The PDK used here is IHP SG13G2 with a modified .lib file: the timing, capacitance and power values were changed, while the .lef, .gds and wire RC files are unchanged. All results below are for the modified .lib, and differ from what the original PDK gives.

<file path="config.mk">
export PLATFORM = ihp-sg13g2
export DESIGN_NAME = fetch_unit
export DESIGN_NICKNAME = d
export VERILOG_FILES = /design/src/rtl/rv_pkg.sv /design/src/rtl/fetch_queue.sv /design/src/rtl/fetch_unit.sv
export SDC_FILE = /design/constraint.sdc
export NUM_CORES = 1
export LEC_CHECK = 0
export BUFFER_PORTS_ARGS = -buffer_cell sg13g2_buf_2
export CORE_UTILIZATION = 28
export CTS_CLUSTER_SIZE = 4
export DETAILED_ROUTE_END_ITERATION = 12
export LIB_FILES = /design/modified/sg13g2_stdcell_typ_1p20V_25C.lib
export PLACE_DENSITY_LB_ADDON = 0.12
export SLEW_MARGIN = 30
export SYNTH_ARGS = -nofsm -noshare
export SYNTH_HDL_FRONTEND = slang
export SYNTH_SLANG_ARGS = --single-unit
</file>
<file path="constraint.sdc">
create_clock -name clk -period 2.4 [get_ports clk]
set_input_delay 0.72 -clock clk [delete_from_list [all_inputs] [get_ports clk]]
set_output_delay 0.72 -clock clk [all_outputs]
set_load 0.03 [all_outputs]
</file>
<file path="src/rtl/rv_pkg.sv">
// Shared RV front-end definitions: data width, NOP encoding, fetch queue entry.
package rv_pkg;

  localparam int unsigned XLEN = 32;

  localparam logic [XLEN-1:0] NOP_INSTR        = 32'h0000_0013;
  localparam logic [XLEN-1:0] DEFAULT_RESET_PC = 32'h0000_0000;

  typedef struct packed {
    logic [XLEN-1:0] instr;
    logic [XLEN-1:0] pc;
  } fetch_entry_t;

  // Clear the two byte-offset bits so an address always names a whole word.
  function automatic logic [XLEN-1:0] word_align(input logic [XLEN-1:0] addr);
    return addr & ~XLEN'(3);
  endfunction

endpackage

</file>
<file path="src/rtl/fetch_queue.sv">
// Flushable first-word-fall-through FIFO of fetch entries; flush wins over push/pop.
module fetch_queue
  import rv_pkg::*;
#(
  parameter int unsigned DEPTH = 4
) (
  input  logic                     clk,
  input  logic                     rst_n,
  input  logic                     push,
  input  fetch_entry_t             din,
  input  logic                     pop,
  input  logic                     flush,
  output fetch_entry_t             head,
  output logic [$clog2(DEPTH):0]   count,
  output logic                     empty,
  output logic                     full
);

  localparam int unsigned AW = $clog2(DEPTH);
  localparam int unsigned CW = AW + 1;
  localparam logic [AW-1:0] PTR_MASK = AW'(DEPTH - 1);

  fetch_entry_t   mem [DEPTH];
  logic [AW-1:0]  wr_ptr;
  logic [AW-1:0]  rd_ptr;
  logic           do_push;
  logic           do_pop;

  assign empty   = (count == '0);
  assign full    = (count == CW'(DEPTH));
  assign do_pop  = pop && !empty;
  assign do_push = push && (!full || do_pop);
  assign head    = mem[rd_ptr];

  // Pointer and occupancy bookkeeping; pointers wrap by power-of-two masking.
  always_ff @(posedge clk or negedge rst_n) begin
    if (!rst_n) begin
      wr_ptr <= '0;
      rd_ptr <= '0;
      count  <= '0;
    end else if (flush) begin
      wr_ptr <= '0;
      rd_ptr <= '0;
      count  <= '0;
    end else begin
      if (do_push) wr_ptr <= (wr_ptr + AW'(1)) & PTR_MASK;
      if (do_pop)  rd_ptr <= (rd_ptr + AW'(1)) & PTR_MASK;
      count <= count + CW'(do_push) - CW'(do_pop);
    end
  end

  // Entry storage; contents are don't-care until written.
  always_ff @(posedge clk) begin
    if (do_push && !flush) mem[wr_ptr] <= din;
  end

endmodule

</file>
<file path="src/rtl/fetch_unit.sv">
// Instruction fetch stage: PC generation, credit-limited imem requests,
// wrong-path squashing on redirect, and queued delivery to IF/ID.
// Optional macro FETCH_PERF_CNT_EN adds the perf_bubble_cnt output.
module fetch_unit
  import rv_pkg::*;
#(
  parameter logic [XLEN-1:0] RESET_PC    = DEFAULT_RESET_PC,
  parameter int unsigned     QUEUE_DEPTH = 4
) (
  input  logic             clk,
  input  logic             rst_n,
  output logic             imem_req_valid,
  input  logic             imem_req_ready,
  output logic [XLEN-1:0]  imem_req_addr,
  input  logic             imem_resp_valid,
  input  logic [XLEN-1:0]  imem_resp_data,
  input  logic             redirect_valid,
  input  logic [XLEN-1:0]  redirect_pc,
  input  logic             stall,
  output logic             id_valid,
  output logic [XLEN-1:0]  id_instr,
  output logic [XLEN-1:0]  id_pc,
  output logic [XLEN-1:0]  id_pc_plus4
`ifdef FETCH_PERF_CNT_EN
  ,
  output logic [31:0]      perf_bubble_cnt
`endif
);

  localparam int unsigned AW = $clog2(QUEUE_DEPTH);
  localparam int unsigned OW = AW + 1;
  localparam int unsigned SW = AW + 2;

  logic [XLEN-1:0] fetch_pc;
  logic [XLEN-1:0] resp_pc;
  logic [OW-1:0]   outstanding;
  logic [OW-1:0]   drop_cnt;

  fetch_entry_t    q_head;
  fetch_entry_t    q_din;
  logic [OW-1:0]   q_count;
  logic            q_empty;
  logic            q_full;

  logic            pop;
  logic            req_fire;
  logic            resp_drop;
  logic            resp_keep;
  logic            push;
  logic [SW-1:0]   credit_used;

  assign pop         = !q_empty && !stall;
  assign credit_used = SW'(outstanding) + SW'(q_count) - SW'(pop);

  // Requests are held off in reset, on redirect, and when all queue slots are spoken for.
  assign imem_req_valid = rst_n && !redirect_valid && (credit_used < SW'(QUEUE_DEPTH));
  assign imem_req_addr  = word_align(fetch_pc);
  assign req_fire       = imem_req_valid && imem_req_ready;

  assign resp_drop = (drop_cnt != '0);
  assign resp_keep = imem_resp_valid && !resp_drop && !redirect_valid;
  assign push      = resp_keep && (!q_full || pop);
  assign q_din     = '{instr: imem_resp_data, pc: resp_pc};

  // PC, in-flight and squash bookkeeping; redirect overrides everything else.
  always_ff @(posedge clk or negedge rst_n) begin
    if (!rst_n) begin
      fetch_pc    <= word_align(RESET_PC);
      resp_pc     <= word_align(RESET_PC);
      outstanding <= '0;
      drop_cnt    <= '0;
    end else if (redirect_valid) begin
      fetch_pc    <= word_align(redirect_pc);
      resp_pc     <= word_align(redirect_pc);
      outstanding <= outstanding - OW'(imem_resp_valid);
      drop_cnt    <= outstanding - OW'(imem_resp_valid);
    end else begin
      if (req_fire) fetch_pc <= fetch_pc + XLEN'(4);
      if (push)     resp_pc  <= resp_pc + XLEN'(4);
      outstanding <= outstanding + OW'(req_fire) - OW'(imem_resp_valid);
      if (imem_resp_valid && resp_drop) drop_cnt <= drop_cnt - OW'(1);
    end
  end

  fetch_queue #(
    .DEPTH (QUEUE_DEPTH)
  ) u_queue (
    .clk   (clk),
    .rst_n (rst_n),
    .push  (push),
    .din   (q_din),
    .pop   (pop),
    .flush (redirect_valid),
    .head  (q_head),
    .count (q_count),
    .empty (q_empty),
    .full  (q_full)
  );

  // An empty queue presents a NOP at the PC the next kept response will carry.
  assign id_valid    = !q_empty;
  assign id_instr    = q_empty ? NOP_INSTR : q_head.instr;
  assign id_pc       = q_empty ? resp_pc : q_head.pc;
  assign id_pc_plus4 = id_pc + XLEN'(4);

`ifdef FETCH_PERF_CNT_EN
  // Saturating count of cycles where decode could accept but nothing is ready.
  always_ff @(posedge clk or negedge rst_n) begin
    if (!rst_n) begin
      perf_bubble_cnt <= '0;
    end else if (!id_valid && !stall && (perf_bubble_cnt != 32'hFFFF_FFFF)) begin
      perf_bubble_cnt <= perf_bubble_cnt + 32'd1;
    end
  end
`endif

endmodule

</file>
<file path="ihp-sg13g2_excerpts/config.mk">
# Some lines of ihp-sg13g2/config.mk
# The design's config.mk overrides what is set with ?=.
export DONT_USE_CELLS += \
sg13g2_lgcp_1 \
sg13g2_sighold \
sg13g2_slgcp_1 \
sg13g2_dfrbp_2
export CORE_MARGIN ?= 17.5
export PLACE_DENSITY ?= 0.65
export MIN_ROUTING_LAYER    ?= Metal2
export MAX_ROUTING_LAYER    ?= Metal5
</file>
<file path="ihp-sg13g2_excerpts/tech.lef">
# Some lines of ihp-sg13g2/lef/sg13g2_tech.lef
LAYER Metal2
  TYPE ROUTING ;
  DIRECTION VERTICAL ;
  PITCH 0.48 ;
  WIDTH 0.20 ;
END Metal2
LAYER Metal3
  TYPE ROUTING ;
  DIRECTION HORIZONTAL ;
  PITCH 0.42 ;
  WIDTH 0.20 ;
END Metal3
LAYER Metal4
  TYPE ROUTING ;
  DIRECTION VERTICAL ;
  PITCH 0.48 ;
  WIDTH 0.20 ;
END Metal4
LAYER Metal5
  TYPE ROUTING ;
  DIRECTION HORIZONTAL ;
  PITCH 0.42 ;
  WIDTH 0.20 ;
END Metal5
# Some lines of ihp-sg13g2/lef/sg13g2_stdcell.lef
SITE CoreSite
  CLASS CORE ;
  SIZE 0.48 BY 3.78 ;
END CoreSite
</file>
<file path="ihp-sg13g2_excerpts/setRC.tcl">
# Some lines of ihp-sg13g2/setRC.tcl
# kohm/um and pF/um, for estimates until the routed wires are extracted.
set_layer_rc -layer Metal2 -resistance 2.53519E-03 -capacitance 1.69121E-04
set_layer_rc -layer Metal3 -resistance 1.54329E-03 -capacitance 1.82832E-04
set_layer_rc -layer Metal4 -resistance 6.31424E-04 -capacitance 1.66454E-04
set_layer_rc -layer Metal5 -resistance 6.84051E-04 -capacitance 8.57431E-05
set_wire_rc -signal -resistance 2.07259E-03 -capacitance 1.73072E-04
set_wire_rc -clock -resistance 2.48603E-03 -capacitance 1.44812E-04
</file>
<file path="ihp-sg13g2_excerpts/modified/cells.lib">
/* modified .lib: these are not the original PDK's values */
/* Excerpt of the modified library that the flow read. Cells: for some kinds of gate, the type with
   the most total area after synthesis (run 1). It also covers part of the worst setup path after
   synthesis (run 1). Some of that path's arcs have their delay table, with only the index points
   near the path's slews and loads. The other tables are samples, cut to their first index points.
   Other cells, attributes and tables are omitted. */
/* /design/modified/sg13g2_stdcell_typ_1p20V_25C.lib (modified) */
library (sg13g2_stdcell_typ_1p20V_25C) {
  delay_model : table_lookup;
  capacitive_load_unit (1,pf);
  leakage_power_unit : "1pW";
  time_unit : "1ns";
  voltage_unit : "1V";
  nom_voltage : 1.2;
  power_lut_template (POWER_7x7ds1) {
    variable_1 : input_transition_time;
    variable_2 : total_output_net_capacitance;
  }
  lu_table_template (TIMING_DELAY_7x7ds1) {
    variable_1 : input_net_transition;
    variable_2 : total_output_net_capacitance;
  }
  power_lut_template (passive_POWER_7x1ds1) {
    variable_1 : input_transition_time;
  }
  cell (sg13g2_a22oi_1) {
    area : 10.8486;
    cell_leakage_power : 54.1574;
    pin (Y) {
      direction : "output";
      function : "!((A1*A2)+(B1*B2))";
      max_capacitance : 0.3;
      timing () {
        related_pin : "A1";
        timing_sense : negative_unate;
        timing_type : combinational;
        cell_rise (TIMING_DELAY_7x7ds1) {
          index_1 ("0.0186, 0.0966");
          index_2 ("0.001, 0.0234, 0.039");
          values ( \
            "0.052453, 0.179983, 0.267469", \
            "0.0795672, 0.21229, 0.300137" \
          );
        }
      }
    }
    pin (A1) {
      direction : "input";
      capacitance : 0.00332086;
    }
    pin (A2) {
      direction : "input";
      capacitance : 0.00331239;
    }
    pin (B1) {
      direction : "input";
      capacitance : 0.00325052;
    }
    pin (B2) {
      direction : "input";
      capacitance : 0.00322647;
    }
  }
  cell (sg13g2_and2_1) {
    area : 9.072;
    cell_leakage_power : 97.7031;
    pin (X) {
      direction : "output";
      function : "(A*B)";
      max_capacitance : 0.3;
    }
    pin (A) {
      direction : "input";
      capacitance : 0.00256799;
    }
    pin (B) {
      direction : "input";
      capacitance : 0.00256148;
    }
  }
  cell (sg13g2_and4_1) {
    area : 14.5152;
    pin (X) {
      direction : "output";
      function : "(A*B*C*D)";
      max_capacitance : 0.3;
      timing () {
        related_pin : "C";
        timing_sense : positive_unate;
        timing_type : combinational;
        cell_rise (TIMING_DELAY_7x7ds1) {
          index_1 ("0.0966, 0.174, 0.3294, 0.6408");
          index_2 ("0.001, 0.0234, 0.039");
          values ( \
            "0.200062, 0.301937, 0.357372", \
            "0.226384, 0.32966, 0.385245", \
            "0.267828, 0.374956, 0.430972", \
            "0.32964, 0.443481, 0.500362" \
          );
        }
      }
    }
    pin (A) {
      direction : "input";
      capacitance : 0.00239347;
    }
    pin (B) {
      direction : "input";
      capacitance : 0.00252075;
    }
    pin (C) {
      direction : "input";
      capacitance : 0.0025161;
    }
    pin (D) {
      direction : "input";
      capacitance : 0.00252414;
    }
  }
  cell (sg13g2_buf_1) {
    area : 7.2576;
    cell_leakage_power : 41.9205;
    pin (X) {
      direction : "output";
      function : "A";
      max_capacitance : 0.3;
    }
    pin (A) {
      direction : "input";
      capacitance : 0.00210495;
    }
  }
  cell (sg13g2_buf_4) {
    area : 14.5152;
    pin (X) {
      direction : "output";
      function : "A";
      max_capacitance : 1.2;
      timing () {
        related_pin : "A";
        timing_sense : positive_unate;
        timing_type : combinational;
        cell_rise (TIMING_DELAY_7x7ds1) {
          index_1 ("0.0186, 0.0966");
          index_2 ("0.001, 0.0936, 0.156");
          values ( \
            "0.077949, 0.161119, 0.209543", \
            "0.123818, 0.208289, 0.256462" \
          );
        }
      }
    }
    pin (A) {
      direction : "input";
      capacitance : 0.003443;
    }
  }
  cell (sg13g2_dfrbpq_1) {
    area : 48.9888;
    cell_leakage_power : 214.417;
    pin (Q) {
      direction : "output";
      function : "IQ";
      max_capacitance : 0.3;
      timing () {
        related_pin : "CLK";
        timing_sense : non_unate;
        timing_type : rising_edge;
        cell_rise (TIMING_DELAY_7x7ds1) {
          index_1 ("0.0186, 0.0966");
          index_2 ("0.001, 0.0234");
          values ( \
            "0.178196, 0.252574", \
            "0.221027, 0.29606" \
          );
        }
      }
    }
    pin (CLK) {
      direction : "input";
      capacitance : 0.00246502;
      internal_power () {
        rise_power (passive_POWER_7x1ds1) {
          index_1 ("0.0186, 0.0966");
          values ( \
            "0.0113782, 0.0109803" \
          );
        }
      }
    }
    pin (D) {
      direction : "input";
      capacitance : 0.00126346;
    }
    pin (RESET_B) {
      direction : "input";
      capacitance : 0.00452713;
    }
    ff (IQ,IQN) {
      clear : "RESET_B'";
      clocked_on : "CLK";
      next_state : "D";
    }
  }
  cell (sg13g2_inv_1) {
    area : 5.4432;
    cell_leakage_power : 34.6518;
    pin (Y) {
      direction : "output";
      function : "!(A)";
      max_capacitance : 0.3;
      timing () {
        related_pin : "A";
        timing_sense : negative_unate;
        timing_type : combinational;
        cell_rise (TIMING_DELAY_7x7ds1) {
          index_1 ("0.0186, 0.0966");
          index_2 ("0.001, 0.0234");
          values ( \
            "0.0213873, 0.0882928", \
            "0.0414267, 0.132474" \
          );
        }
      }
    }
    pin (A) {
      direction : "input";
      capacitance : 0.00341227;
    }
  }
  cell (sg13g2_mux2_1) {
    area : 18.144;
    cell_leakage_power : 123.169;
    pin (X) {
      direction : "output";
      function : "(!S*A0)+(S*A1)";
      max_capacitance : 0.3;
      timing () {
        related_pin : "A1";
        timing_sense : positive_unate;
        timing_type : combinational;
        cell_rise (TIMING_DELAY_7x7ds1) {
          index_1 ("0.0186, 0.0966");
          index_2 ("0.0234, 0.039");
          values ( \
            "0.192808, 0.249976", \
            "0.238055, 0.295426" \
          );
        }
      }
      internal_power () {
        related_pin : "S";
        rise_power (POWER_7x7ds1) {
          index_1 ("0.0186, 0.0966, 0.174");
          index_2 ("0.001, 0.0234");
          values ( \
            "0.00880447, 0.00917365", \
            "0.00871587, 0.00906633", \
            "0.0086856, 0.00896739" \
          );
        }
      }
    }
    pin (A0) {
      direction : "input";
      capacitance : 0.00280836;
    }
    pin (A1) {
      direction : "input";
      capacitance : 0.00291346;
    }
    pin (S) {
      direction : "input";
      capacitance : 0.00510081;
    }
  }
  cell (sg13g2_nand2_1) {
    area : 7.2576;
    cell_leakage_power : 47.9349;
    pin (Y) {
      direction : "output";
      function : "!(A*B)";
      max_capacitance : 0.3;
    }
    pin (A) {
      direction : "input";
      capacitance : 0.00314566;
    }
    pin (B) {
      direction : "input";
      capacitance : 0.00324615;
    }
  }
  cell (sg13g2_nand4_1) {
    area : 10.8864;
    pin (Y) {
      direction : "output";
      function : "!(A*B*C*D)";
      max_capacitance : 0.3;
      timing () {
        related_pin : "D";
        timing_sense : negative_unate;
        timing_type : combinational;
        cell_fall (TIMING_DELAY_7x7ds1) {
          index_1 ("0.0186, 0.0966");
          index_2 ("0.001, 0.0234");
          values ( \
            "0.0771494, 0.242628", \
            "0.101178, 0.269686" \
          );
        }
      }
    }
    pin (A) {
      direction : "input";
      capacitance : 0.00312942;
    }
    pin (B) {
      direction : "input";
      capacitance : 0.00328127;
    }
    pin (C) {
      direction : "input";
      capacitance : 0.00330169;
    }
    pin (D) {
      direction : "input";
      capacitance : 0.00326928;
    }
  }
  cell (sg13g2_nor2_1) {
    area : 7.2576;
    cell_leakage_power : 43.9495;
    pin (Y) {
      direction : "output";
      function : "!(A+B)";
      max_capacitance : 0.3;
      timing () {
        related_pin : "A";
        timing_sense : negative_unate;
        timing_type : combinational;
        cell_rise (TIMING_DELAY_7x7ds1) {
          index_1 ("0.0186, 0.0966");
          index_2 ("0.001, 0.0234, 0.039");
          values ( \
            "0.0453037, 0.18675, 0.283712", \
            "0.0708594, 0.220363, 0.317651" \
          );
        }
      }
    }
    pin (A) {
      direction : "input";
      capacitance : 0.00319271;
    }
    pin (B) {
      direction : "input";
      capacitance : 0.00306501;
    }
  }
  cell (sg13g2_o21ai_1) {
    area : 9.072;
    cell_leakage_power : 65.8528;
    pin (Y) {
      direction : "output";
      function : "!((A1+A2)*B1)";
      max_capacitance : 0.3;
      timing () {
        related_pin : "A1";
        timing_sense : negative_unate;
        timing_type : combinational;
        cell_rise (TIMING_DELAY_7x7ds1) {
          index_1 ("0.0186, 0.0966, 0.174");
          index_2 ("0.001, 0.0234");
          values ( \
            "0.0554784, 0.18561", \
            "0.0791391, 0.212507", \
            "0.0945237, 0.235525" \
          );
        }
      }
      internal_power () {
        related_pin : "B1";
        rise_power (POWER_7x7ds1) {
          index_1 ("0.0186, 0.0966, 0.174");
          index_2 ("0.001, 0.0234, 0.039");
          values ( \
            "0.00302075, 0.00393678, 0.00392319", \
            "0.00274719, 0.00351578, 0.00358529", \
            "0.00301166, 0.00325777, 0.00350098" \
          );
        }
      }
    }
    pin (A1) {
      direction : "input";
      capacitance : 0.00316926;
    }
    pin (A2) {
      direction : "input";
      capacitance : 0.00314016;
    }
    pin (B1) {
      direction : "input";
      capacitance : 0.00301705;
    }
  }
  cell (sg13g2_or2_1) {
    area : 9.072;
    cell_leakage_power : 47.1069;
    pin (X) {
      direction : "output";
      function : "(A+B)";
      max_capacitance : 0.3;
      timing () {
        related_pin : "A";
        timing_sense : positive_unate;
        timing_type : combinational;
        cell_rise (TIMING_DELAY_7x7ds1) {
          index_1 ("0.0186, 0.0966, 0.174");
          index_2 ("0.001, 0.0234, 0.039");
          values ( \
            "0.060876, 0.132128, 0.179036", \
            "0.101013, 0.17283, 0.219795", \
            "0.126897, 0.199653, 0.246574" \
          );
        }
      }
    }
    pin (A) {
      direction : "input";
      capacitance : 0.00246875;
    }
    pin (B) {
      direction : "input";
      capacitance : 0.00229712;
    }
  }
  cell (sg13g2_tiehi) {
    area : 7.2576;
    cell_leakage_power : 31.3557;
    pin (L_HI) {
      direction : "output";
      function : "1";
    }
  }
  cell (sg13g2_xnor2_1) {
    area : 14.5152;
    cell_leakage_power : 126.599;
    pin (Y) {
      direction : "output";
      function : "!(A^B)";
      max_capacitance : 0.3;
      timing () {
        related_pin : "B";
        timing_sense : non_unate;
        timing_type : combinational;
        cell_rise (TIMING_DELAY_7x7ds1) {
          index_1 ("0.0186, 0.0966, 0.174");
          index_2 ("0.0234, 0.039, 0.0648");
          values ( \
            "0.162189, 0.24321, 0.376971", \
            "0.194601, 0.275882, 0.40975", \
            "0.225447, 0.307601, 0.441482" \
          );
        }
      }
    }
    pin (A) {
      direction : "input";
      capacitance : 0.00590288;
    }
    pin (B) {
      direction : "input";
      capacitance : 0.00534273;
    }
  }
}
</file>
The following results are with the modified .lib, not the original.
# [The excerpt's cells in the synthesized netlist (run 1)]
[synth_cells_by_type] cell="dfrbpq_1" count=321 total_area_um2=15725.4
[synth_cells_by_type] cell="mux2_1" count=287 total_area_um2=5207.3
[synth_cells_by_type] cell="o21ai_1" count=88 total_area_um2=798.3
[synth_cells_by_type] cell="buf_1" count=96 total_area_um2=696.7
[synth_cells_by_type] cell="nand2_1" count=84 total_area_um2=609.6
[synth_cells_by_type] cell="buf_4" count=35 total_area_um2=508.0
[synth_cells_by_type] cell="and2_1" count=51 total_area_um2=462.7
[synth_cells_by_type] cell="a22oi_1" count=37 total_area_um2=401.4
[synth_cells_by_type] cell="xnor2_1" count=27 total_area_um2=391.9
[synth_cells_by_type] cell="nor2_1" count=45 total_area_um2=326.6
[synth_cells_by_type] cell="nand4_1" count=27 total_area_um2=293.9
[synth_cells_by_type] cell="inv_1" count=49 total_area_um2=266.7
[synth_cells_by_type] cell="and4_1" count=9 total_area_um2=130.6
[synth_cells_by_type] cell="or2_1" count=12 total_area_um2=108.9
[synth_cells_by_type] cell="tiehi" count=1 total_area_um2=7.3
[synth_cells_by_type] cell="other types (21)" count=302 total_area_um2=5103.9
[synth_cells_by_type] cell="total" count=1471 total_area_um2=31039.4

# [Worst setup path after synthesis (run 1), arc by arc]
# Ideal clock, no wire load.
[synth_path_start] path_kind="reg2out" launch_clock_arrival_ns=0.0000
[synth_path_arcs] cell="dfrbpq_1" pins="CLK->Q" edge_in_out="rise->rise" input_slew_ns=0.0000 output_load_pF=0.0161 arc_delay_ns=0.2181 out_arrival_ns=0.2181
[synth_path_arcs] cell="buf_16" pins="A->X" edge_in_out="rise->rise" input_slew_ns=0.0857 output_load_pF=0.0956 arc_delay_ns=0.1181 out_arrival_ns=0.3362
[synth_path_arcs] cell="buf_8" pins="A->X" edge_in_out="rise->rise" input_slew_ns=0.0441 output_load_pF=0.0930 arc_delay_ns=0.1148 out_arrival_ns=0.4510
[synth_path_arcs] cell="buf_4" pins="A->X" edge_in_out="rise->rise" input_slew_ns=0.0656 output_load_pF=0.0759 arc_delay_ns=0.1735 out_arrival_ns=0.6245
[synth_path_arcs] cell="mux4_1" pins="S0->X" edge_in_out="rise->rise" input_slew_ns=0.0999 output_load_pF=0.0030 arc_delay_ns=0.2187 out_arrival_ns=0.8432
[synth_path_arcs] cell="mux2_1" pins="A1->X" edge_in_out="rise->rise" input_slew_ns=0.0466 output_load_pF=0.0385 arc_delay_ns=0.2645 out_arrival_ns=1.1076
[synth_path_arcs] cell="and4_1" pins="C->X" edge_in_out="rise->rise" input_slew_ns=0.2186 output_load_pF=0.0034 arc_delay_ns=0.2495 out_arrival_ns=1.3571
[synth_path_arcs] cell="nand4_1" pins="D->Y" edge_in_out="rise->fall" input_slew_ns=0.0537 output_load_pF=0.0053 arc_delay_ns=0.1201 out_arrival_ns=1.4772
[synth_path_arcs] cell="xnor2_1" pins="B->Y" edge_in_out="fall->rise" input_slew_ns=0.0982 output_load_pF=0.0300 arc_delay_ns=0.2296 out_arrival_ns=1.7069
[synth_path_end] t_arrival_ns=1.7069 required_time_ns=1.6800 setup_slack_ns=-0.0269

The following results are with the modified .lib, not the original.
==> metrics.md, run 1 <==
| Metric | Value |
|---|---|
| PortBufs | 191 |
| DRT Pass-1 Iters | 4 |
| Grt ovf | 0 |
| Final worst slack | -0.4728 ns |
| Cell leakage power | 2396 nW |
| Antenna violations before repair | 0 |
| Pins over their fanout limit | 1 |
| Final setup fails | 59 |
| N_diodes | 0 |
| Root Buffer | buf_16 |
| Setup Crit Path Kind | reg2out |
| Synth warn | 1 |
| Slew Limit Headroom | 82.01% |
| Chip height | 368.0 µm |
| Final GP Congestion | 0.5032 |
| Num rows | 87 |
| PD cells | 678.3 nW/µm² |
| First-pass GRT wire length | 105.2 mm |
| Final slew viol count | 0 |
| Most instantiated cells after synthesis | 321 x dfrbpq_1, 287 x mux2_1, 96 x buf_1, 88 x o21ai_1, 84 x nand2_1 |
| Fin crit period | 2.873 ns |
| Max-Cap Viols | 0 |
| Hpwl dp | 54.42 mm |
| Top cells by area, synth | dfrbpq_1 51%, mux2_1 17%, mux4_1 7.6% |
| Metal4 Wirelength | 832 µm |
| GRT Total Usage | 6.795% |
| Sequential share of the synthesized area | 50.66% |
| Yosys top cell area share | 50.66% |
| Initial DRC count | 449 |
| DRC violations left | 0 |
| Crit path required time | 1.68 ns |
| WL Metal2 | 37.24 mm |
| CP Capture Type | output port |
| Hold Fails Final Rpt | 0 |
| RSZ-0062 raised after global routing | yes |
| Post-Synthesis Cell Area | 31,040 µm² |
| Starting density of the core | 28.38% |
| Clock skew | 0.03072 ns |
| CORE AREA | 109,400 µm² |
| Clk slew on worst S/H paths | 0.02 ns |
| Tightest Hold Check Type | reg2reg |
| P&R area growth vs syn | 35.15% |
| Vias per cell | 5.841 |
| Slew at the pin closest to its max-slew limit | 0.4510 ns |
| # fillers | 6,669 |
| Synth Area per Inst | 21.10 µm² |
| DP Worst Slack | -0.3367 ns |
| Failing checks | max-fanout violations, negative setup slack |
| Crit path DAT | 2.15 ns |
| Share of cells above drive strength 1 | 21.09% |
| Cts bufs inserted | 98 |
| Most frequent cell after synthesis | dfrbpq_1 |
| Fin util | 38.35% |
| Period utilisation layout | 119.7% |
| CTS H-tree depth | 4 |
| Clock Tree Buf Depth | 3 |
| Io pins | 200 |
| Flop and latch count out of synthesis | 321 |
| Vias in the first global route | 13,640 |
| Die footprint | 135,400 µm² |
| Largest net degree at the start of global routing | 17 |
| Metal3 wire length | 32.26 mm |
| Latest clock arrival within the worst-skew pair | 0.38 ns |
| # hold bufs at CTS | 0 |
| Final ANT Viol Nets | 0 |
| TritonCTS clock tree | built |
| Clock Sinks | 321 |
| Startpoint Class | flop |
| Worst Path Max Fanout | 8 |
| Synth cell types | 36 |
| Routed len/inst | 32.90 µm |
| Post-synth top area cell | dfrbpq_1 |
| Final WL | 70.35 mm |
| Post-synth top flop | dfrbpq_1 |
| Hold Slack | 0.3025 ns |
| Peak VDD IR | 15.69 mV |
| DR vias | 12,489 |
| Status | complete, but fails checks |
| Mapped Cells | 1,471 |
| # Taps | 0 |
| Fin nets | 2,193 |
| Die X | 368.0 µm |
| F_max | 348.1 MHz |
==> logic make-up after synthesis <==
family	synth area share, %
AO/OA/AOI/OAI	5.642
XOR/XNOR	1.824
buffers and inverters	7.225
flip-flops	50.66
multiplexers	24.39
other	0.04676
AND/OR/NAND/NOR	10.21
==> stage by stage <==
step	cells	setup TNS (ns)	cell area [µm²]	total power, W
final	2138	-13.06	41950	0.02845
after CTS	2129	-20.19	41540	0.02847
after global placement	2002	-14.23	35410	0.01321
after floorplan	1723	0	32870	0.01192
after detailed placement	2002	-16.09	35410	0.01323
after global routing	2138	-23.79	41950	0.02924
==> worst paths after layout <==
| check | start | endpoint | slack (ns) | cells past startpoint |
|---|---|---|---|---|
| min in group asynchronous | rst_n | fetch_pc[31] | 0.63 | 1 |
| max in group asynchronous | rst_n | fetch_pc[13] | 0.88 | 4 |
| setup / recovery | u_queue.rd_ptr[0] | id_pc_plus4[23] | -0.47 | 11 |
| setup reg to reg | fetch_pc[2] | fetch_pc[26] | 0.30 | 7 |
| hold / removal | u_queue.mem[3][31] | u_queue.mem[3][31] | 0.30 | 2 |
| hold reg to reg | u_queue.mem[3][31] | u_queue.mem[3][31] | 0.30 | 2 |
==> state kept, by name (all words and copies together) (netlist names) <==
| signal | cells |
|---|---|
| fetch_pc | 30 |
| u_queue.count | 3 |
| drop_cnt | 3 |
| u_queue.wr_ptr | 2 |
| u_queue.rd_ptr | 2 |
| outstanding | 3 |
| resp_pc | 30 |
| u_queue.mem | 248 |
==> cell usage in the layout (no fill, tap or decap), drive strengths merged <==
cell,count
buf,598
dfrbpq,321
mux2,287
tiehi,248
o21ai,88
nand2,84
mux4,62
and2,52
inv,51
nand3,46
nor2,45
a22oi,37
a21oi,31
nand4,27
xnor2,27
nor3,22
a21o,19
xor2,12
or2,12
and3,12
nor4,11
and4,9
nor2b,9
nand2b,7
or3,7
tielo,6
or4,3
nand3b,3
a221oi,2
==> power by group <==
| group | switching (W) | total, W | internal (W) |
|---|---|---|---|
| Clock | 0.00222 | 0.0147 | 0.0125 |
| Sequential | 0.000463 | 0.00961 | 0.00915 |
| Combinational | 0.00156 | 0.00411 | 0.00255 |
| Total | 0.00424 | 0.0285 | 0.0242 |
==> critical path, stage by stage, from the launching register on <==
cell	delay, ns
dfrbpq_2	0.25
buf_8	0.13
mux4_1	0.31
nand4_1	0.11
buf_4	0.12
a22oi_1	0.10
and4_1	0.25
buf_8	0.13
buf_8	0.09
nand3_1	0.08
xnor2_1	0.11
buf_8	0.12
==> timing repair <==
item,in CTS,in global routing
cloned,0,0
pin swaps,21,20
endpoints found under the setup margin,92,87
gates resized for setup,133,45
setup buffers,17,15
==> layout make-up <==
| type | instances | area (µm²) | area share (%) |
|---|---|---|---|
| timing repair buffer | 484 | 5792 | 13.81 |
| multi-input combinational | 914 | 13140 | 31.33 |
| tie | 254 | 1843 | 4.394 |
| inverter | 50 | 301.2 | 0.7180 |
| clock buffer | 114 | 5135 | 12.24 |
| clock inverter | 1 | 7.258 | 0.01730 |
| sequential | 321 | 15730 | 37.49 |
==> per-layer routing <==
layer / share of wire, % / up-vias / GRT usage [%]
Metal3: 46 / 124 / 11.48
Metal5: 0.026 / - / 0
Metal1: - / 6591 / -
Metal4: 1.2 / 8 / 0.04332
Metal2: 53 / 5766 / 16.05
(Power assumes the default switching activity.)
==> inputs of run 2 (changes only) <==
Clock period 2.4 ns to 2.5 ns, I/O delays scaled along.
The following results are with the modified .lib, not the original.
==> metrics.md, run 2 (same netlist as run 1, synthesis figures left out) <==
| Metric | Value |
|---|---|
| Critical Path, Cell by Cell | buf_16 -> buf_16 -> buf_1 -> mux4_1 -> nand4_1 -> a22oi_1 -> and2_2 -> buf_8 -> nand4_1 -> xnor2_1 -> buf_8 (was buf_8 -> mux4_1 -> nand4_1 -> buf_4 -> a22oi_1 -> and4_1 -> buf_8 -> buf_8 -> nand3_1 -> xnor2_1 -> buf_8) |
| Vias per cell | 5.813 (was 5.841) |
| Die footprint | 135,400 µm² (unchanged) |
| PortBufs | 191 (unchanged) |
| Leading registers by flop count | u_queue.mem (248), fetch_pc (30), resp_pc (30) (unchanged) |
| Initial DRC count | 493 (was 449) |
| # Taps | 0 (unchanged) |
| N_diodes | 0 (unchanged) |
| Worst Path Max Fanout | 7 (was 8) |
| Cell leakage power | 2388 nW (was 2396 nW) |
| Final worst slack | -0.4152 ns (was -0.4728 ns) |
| Vias in the first global route | 13,756 (was 13,640) |
| Commonest cells after routing, fill and taps aside | 318 x dfrbpq_1, 274 x mux2_1, 248 x tiehi, 169 x buf_2, 152 x buf_1 (was 319 x dfrbpq_1, 276 x mux2_1, 248 x tiehi, 180 x buf_2, 178 x buf_1) |
| Hold Crit Endpoint | u_queue.mem[3][13] (was u_queue.mem[3][31]) |
| Share of cells above drive strength 1 | 22.35% (was 21.09%) |
| # hold bufs at CTS | 0 (unchanged) |
| Die X | 368.0 µm (unchanged) |
| Starting density of the core | 28.38% (unchanged) |
| Worst r2r dst | resp_pc[23] (was fetch_pc[26]) |
| Slew at the pin closest to its max-slew limit | 0.4554 ns (was 0.4510 ns) |
| F_max | 343.0 MHz |
| Biggest register | u_queue.mem (unchanged) |
| Num rows | 87 (unchanged) |
| Hold Path Cell Cnt | 2 (unchanged) |
| Failing checks | max-fanout violations, negative setup slack (unchanged) |
| Largest net degree at the start of global routing | 17 (unchanged) |
| Latest clock arrival within the worst-skew pair | 0.38 ns (about the same) |
| Routed len/inst | 33.26 µm (was 32.90 µm) |
| Final ANT Viol Nets | 0 (unchanged) |
| Cts bufs inserted | 98 (unchanged) |
| Final WL | 70.85 mm (was 70.35 mm) |
| Peak VDD IR | 9.709 mV (was 15.69 mV) |
| CORE AREA | 109,400 µm² (unchanged) |
| Tightest Hold Check Type | reg2reg (unchanged) |
| Antenna violations before repair | 0 (unchanged) |
| DR vias | 12,382 (was 12,489) |
| Final GP Congestion | 0.5072 (was 0.5032) |
| Reg2reg start | resp_pc[9] (was fetch_pc[2]) |
| Most common cell after layout, fill and taps aside | dfrbpq_1 (unchanged) |
| R2R depth | 8 (was 7) |
| PD cells | 647.2 nW/µm² (was 678.3 nW/µm²) |
| Hold Slack | 0.3024 ns (was 0.3025 ns) |
| Slowest-stage cell, CP | mux4_1 (unchanged) |
| Clock skew | 0.02271 ns (was 0.03072 ns) |
| Post-route cell area | 42,470 µm² (was 41,950 µm²) |
| Fin nets | 2,185 (was 2,193) |
| Hpwl dp | 53.92 mm (was 54.42 mm) |
| Reg2reg setup slack | 0.44 ns (was 0.30 ns) |
| Startpoint Class | flop (unchanged) |
| DRT Pass-1 Iters | 4 (unchanged) |
| GRT Total Usage | 6.865% (was 6.795%) |
| Final setup fails | 33 (was 59) |
| Tot Pwr | 0.02748 W (was 0.02845 W) |
| Grt ovf | 0 (unchanged) |
| Crit path DAT | 2.17 ns (was 2.15 ns) |
| Min-delay src | u_queue.mem[3][13] (was u_queue.mem[3][31]) |
| First-pass GRT wire length | 106.4 mm (was 105.2 mm) |
| Critical path's largest stage delay | 0.32 ns (was 0.31 ns) |
| Final slew viol count | 0 (unchanged) |
| Period utilisation layout | 116.6% |
| Clock Tree Buf Depth | 3 (unchanged) |
| TritonCTS clock tree | built (unchanged) |
| P&R area growth vs syn | 36.81% (was 35.15%) |
| Fin crit period | 2.915 ns |
| Fin util | 38.82% (was 38.35%) |
| # fillers | 6,614 (was 6,669) |
| Clk slew on worst S/H paths | 0.02 ns (about the same) |
| Setup Crit Path Kind | reg2out (unchanged) |
| Pins over their fanout limit | 1 (unchanged) |
| Post-DP Area | 35,460 µm² (was 35,410 µm²) |
| Chip height | 368.0 µm (unchanged) |
| RSZ-0062 raised after global routing | yes (unchanged) |
| CTS H-tree depth | 4 (unchanged) |
| Slew Limit Headroom | 81.84% (was 82.01%) |
| Io pins | 200 (unchanged) |
| Max-Cap Viols | 0 (unchanged) |
| Root Buffer | buf_16 (unchanged) |
| Max FFs per register | 248 (unchanged) |
| Status | complete, but fails checks (unchanged) |
| DRC violations left | 0 (unchanged) |
| Crit path required time | 1.75 ns (was 1.68 ns) |
| Clock Sinks | 321 (unchanged) |
| Hold Fails Final Rpt | 0 (unchanged) |
| CP Capture Type | output port (unchanged) |
## run 2: cell count changes in the layout (fill, tap and decap cells not counted), sizes merged
cell  before  now
buf      598  590
## run 2: how the worst max path moves through the flow
| stage | cells past startpoint | from | slack [ns] | endpoint |
|---|---|---|---|---|
| 2_1_floorplan | 8 | u_queue.rd_ptr[0] | 0.04 | id_pc_plus4[31] |
| 6_report | 11 | u_queue.rd_ptr[0] | -0.42 | id_pc_plus4[30] |
| 4_1_cts | 11 | u_queue.rd_ptr[0] | -0.52 | id_pc_plus4[25] |
| 5_1_grt | 11 | u_queue.rd_ptr[0] | -0.59 | id_pc_plus4[25] |
| 3_3_place_gp | 10 | u_queue.rd_ptr[0] | -0.23 | id_pc_plus4[30] |
| 3_5_place_dp | 10 | u_queue.rd_ptr[0] | -0.30 | id_pc_plus4[30] |
## run 2: final cells by class
| class | instances | area (µm²) | area share, % |
|---|---|---|---|
| Clock buffer | 114 | 5135 | 12.09 |
| Timing Repair Buffer | 476 | 6307 | 14.85 |
| Sequential cell | 321 | 15730 | 37.04 |
| Multi-Input combinational cell | 914 | 13160 | 30.98 |
| Tie cell | 254 | 1843 | 4.341 |
| Inverter | 50 | 286.7 | 0.6750 |
| Clock inverter | 1 | 7.258 | 0.01709 |
## run 2: per-stage QoR
stage	instances	TNS, ns	setup slack, ns
after CTS	2109	-12.04	-0.5156
after detailed placement	1981	-6.852	-0.3008
final	2130	-9.407	-0.4152
after global routing	2130	-15.86	-0.5920
after floorplan	1723	0	0.04313
after global placement	1981	-4.994	-0.2307
## run 2: routing by layer
metal / wire, µm / global-route usage [%] / vias up
Metal1: - / - / 6589
Metal2: 37530 / 16.16 / 5699
Metal3: 32530 / 11.68 / 94
Metal4: 794 / 0 / 0
Metal5: 0 / 0 / -
## run 2: worst max-delay path, delay by kind of cell, from the launching register on
kind / cells / cell delay (ns)
buf+inv: 5 / 0.52
xor+xnor: 1 / 0.14
simple gates: 3 / 0.46
compound gates: 1 / 0.12
mux: 1 / 0.32
flops: 1 / 0.24
## run 2: report_power, final
part	internal, W	switching, W
Clock	0.0120	0.00215
Sequential	0.00878	0.000454
Combinational	0.00258	0.00150
Total	0.0234	0.00410
## run 2: timing repair
| item | CTS | global route |
|---|---|---|
| pin swaps | 19 | 23 |
| setup buffers | 13 | 30 |
| endpoints found under the setup margin | 87 | 74 |
| resized for setup | 94 | 129 |
==> inputs of run 3 (changes only) <==
Clock period 2.5 ns to 3.5 ns, I/O delays scaled along.
The following results are with the modified .lib, not the original.
==> metrics.md, run 3 (same netlist as run 1, synthesis figures left out) <==
| Metric | Value |
|---|---|
| Crit path top cell by count | buf_2 |
| Max FFs per register | 248 (unchanged) |
| Setup Crit Path Kind | reg2out (unchanged) |
| Root Buffer | buf_16 (unchanged) |
| CP Capture Type | output port (unchanged) |
| Share of cells above drive strength 1 | 17.91% (was 22.35%) |
| Num rows | 87 (unchanged) |
| Final ANT Viol Nets | 0 (unchanged) |
| DR vias | 12,122 (was 12,382) |
| Crit path required time | 2.45 ns (was 1.75 ns) |
| Tot Pwr | 0.01898 W (was 0.02748 W) |
| Slew at the pin closest to its max-slew limit | 0.7799 ns (was 0.4554 ns) |
| Failing checks | max-fanout violations (was max-fanout violations, negative setup slack) |
| CORE AREA | 109,400 µm² (unchanged) |
| Initial DRC count | 514 (was 493) |
| Slowest-stage cell, CP | and4_2 (was mux4_1) |
| Final WL | 70.47 mm (was 70.85 mm) |
| CTS H-tree depth | 4 (unchanged) |
| Clk slew on worst S/H paths | 0.02 ns (about the same) |
| Io pins | 200 (unchanged) |
| Status | complete, but fails checks (unchanged) |
| Largest net degree at the start of global routing | 17 (unchanged) |
| F_max | 297.1 MHz |
| Cell leakage power | 2457 nW (was 2388 nW) |
| Hold Fails Final Rpt | 0 (unchanged) |
| Post-route cell area | 39,410 µm² (was 42,470 µm²) |
| Chip height | 368.0 µm (unchanged) |
| Biggest register | u_queue.mem (unchanged) |
| Final GP Congestion | 0.5101 (was 0.5072) |
| Final slew viol count | 0 (unchanged) |
| Peak VDD IR | 12.42 mV (was 9.709 mV) |
| Pins over their fanout limit | 1 (unchanged) |
| Period utilisation layout | 96.17% |
| Comb power frac | 11.9% (was 14.8%) |
| Cts bufs inserted | 98 (unchanged) |
| # Taps | 0 (unchanged) |
| Worst Path Max Fanout | 8 (was 7) |
| Vias per cell | 5.966 (was 5.813) |
| Routed len/inst | 34.68 µm (was 33.26 µm) |
| Antenna violations before repair | 0 (unchanged) |
| DRT Pass-1 Iters | 4 (unchanged) |
| PD cells | 481.6 nW/µm² (was 647.2 nW/µm²) |
| Critical Path, Cell by Cell | buf_4 -> buf_2 -> mux4_1 -> nand3_1 -> nand2_1 -> and4_2 -> nand4_1 -> xnor2_1 -> buf_2 (was buf_16 -> buf_16 -> buf_1 -> mux4_1 -> nand4_1 -> a22oi_1 -> and2_2 -> buf_8 -> nand4_1 -> xnor2_1 -> buf_8) |
| Startpoint Class | flop (unchanged) |
| TritonCTS clock tree | built (unchanged) |
| RSZ-0062 raised after global routing | yes (unchanged) |
| N_diodes | 0 (unchanged) |
| Final setup fails | 0 (was 33) |
| WL Metal2 | 37.03 mm (was 37.53 mm) |
| Cell family with most CP delay | simple AND/OR/NAND/NOR gates (was buffers and inverters) |
| DRC violations left | 0 (unchanged) |
| Fin crit period | 3.366 ns |
| P&R area growth vs syn | 26.98% (was 36.81%) |
| PortBufs | 191 (unchanged) |
| Max-Cap Viols | 0 (unchanged) |
| Clock skew | 0.02433 ns (was 0.02271 ns) |
| Metal4 Wirelength | 709 µm (was 794 µm) |
| Commonest cells after routing, fill and taps aside | 320 x dfrbpq_1, 285 x mux2_1, 248 x tiehi, 219 x buf_2, 140 x buf_1 (was 318 x dfrbpq_1, 274 x mux2_1, 248 x tiehi, 169 x buf_2, 152 x buf_1) |
| Share of total power in the clock network | 53.4% (was 51.5%) |
| Clock Sinks | 321 (unchanged) |
| Die footprint | 135,400 µm² (unchanged) |
| # hold bufs at CTS | 0 (unchanged) |
| Starting density of the core | 28.38% (unchanged) |
| GRT Total Usage | 6.799% (was 6.865%) |
| Switching pwr | 0.002874 W (was 0.004097 W) |
| Crit path DAT | 2.32 ns (was 2.17 ns) |
| Setup TNS | 0 ns (was -9.407 ns) |
| Most common cell after layout, fill and taps aside | dfrbpq_1 (unchanged) |
| Cell Int Power | 0.01611 W (was 0.02338 W) |
| Flop pwr share | 34.8% (was 33.6%) |
| Grt ovf | 0 (unchanged) |
| Critical path's largest stage delay | 0.35 ns (was 0.32 ns) |
| Clock Tree Buf Depth | 3 (unchanged) |
| Post-DP Area | 34,080 µm² (was 35,460 µm²) |
| Die X | 368.0 µm (unchanged) |
| Leading registers by flop count | u_queue.mem (248), fetch_pc (30), resp_pc (30) (unchanged) |
| Fin nets | 2,087 (was 2,185) |
| Sw Ratio | 15.14% (was 14.91%) |
| Vias in the first global route | 13,248 (was 13,756) |
| Slew Limit Headroom | 68.90% (was 81.84%) |
| Latest clock arrival within the worst-skew pair | 0.38 ns (about the same) |
| First-pass GRT wire length | 104.5 mm (was 106.4 mm) |
| WP buf/inv | 3 (was 5) |
| Metal3 wire length | 32.64 mm (was 32.53 mm) |
| Tightest Hold Check Type | reg2reg (unchanged) |
| Hpwl dp | 53.02 mm (was 53.92 mm) |
## run 3: cell types whose count changed in the layout (fill, tap and decap cells not counted), moves of 4 or more
cell,previous run,this run
buf_1,152,140
buf_16,133,113
buf_2,169,219
buf_4,48,12
buf_8,88,8
mux2_1,274,285
mux2_2,13,2
nor3_1,17,21
nor3_2,5,1
## run 3: per-stage QoR
stage | hold WS [ns] | setup WS [ns] | utilization (%) | instances
6_report | 0.3018 | 0.1341 | 36.03 | 2032
5_1_grt | 0.3176 | -0.04340 | 36.03 | 2032
4_1_cts | 0.3044 | -0.01709 | 35.93 | 2023
3_5_place_dp | 0.2973 | 0.1766 | 31.15 | 1902
3_3_place_gp | 0.2958 | 0.1982 | 31.15 | 1902
2_1_floorplan | 0.2808 | 0.7431 | - | 1723
## run 3: layer usage
metal	vias up	global-route usage (%)	share of wire [%]
Metal1	6379	-	-
Metal2	5631	15.88	53
Metal3	108	11.62	46
Metal5	-	0	0.13
Metal4	4	0.05879	1.0
## run 3: power by group through the flow
stage	Clock (W)	Combinational (W)	Sequential, W
2_1_floorplan	0	0.00166	0.00651
3_3_place_gp	0	0.00222	0.00663
3_5_place_dp	0	0.00222	0.00665
4_1_cts	0.0102	0.00226	0.00661
5_1_grt	0.0104	0.00244	0.00667
6_report	0.0101	0.00225	0.00660
## run 3: timing repair
item                       in CTS  in global routing
setup endpoints to repair      37                 39
setup buffers                   6                  9
pin swaps                       2                  7
resized for setup              10                 10
## run 3: area by class of cell
| class | instances | area, µm² |
|---|---|---|
| Fill cell | 6793 | 69980 |
| Multi-Input combinational cell | 914 | 13070 |
| Timing Repair Buffer | 378 | 3357 |
| Clock inverter | 1 | 7.258 |
| Inverter | 50 | 274.0 |
| Sequential cell | 321 | 15730 |
| Tie cell | 254 | 1843 |
| Clock buffer | 114 | 5135 |
## run 3: final timing paths
check,from,to,slack (ns),depth (start not counted)
max,u_queue.rd_ptr[0],id_pc_plus4[30],0.13,9
min,u_queue.mem[3][11],u_queue.mem[3][11],0.30,2
max reg2reg,resp_pc[8],resp_pc[26],1.17,7
min reg2reg,u_queue.mem[3][11],u_queue.mem[3][11],0.30,2
max in group asynchronous,rst_n,resp_pc[9],1.22,6
min in group asynchronous,rst_n,drop_cnt[2],0.94,1
## run 3: worst register-to-register path, stage delays in order, from the launching register on
cell and delay (ns):
dfrbpq_1 0.29, buf_1 0.28, nand4_1 0.26, nor4_2 0.38
and4_1 0.41, nand3_1 0.29, or4_1 0.25, nand3_1 0.04
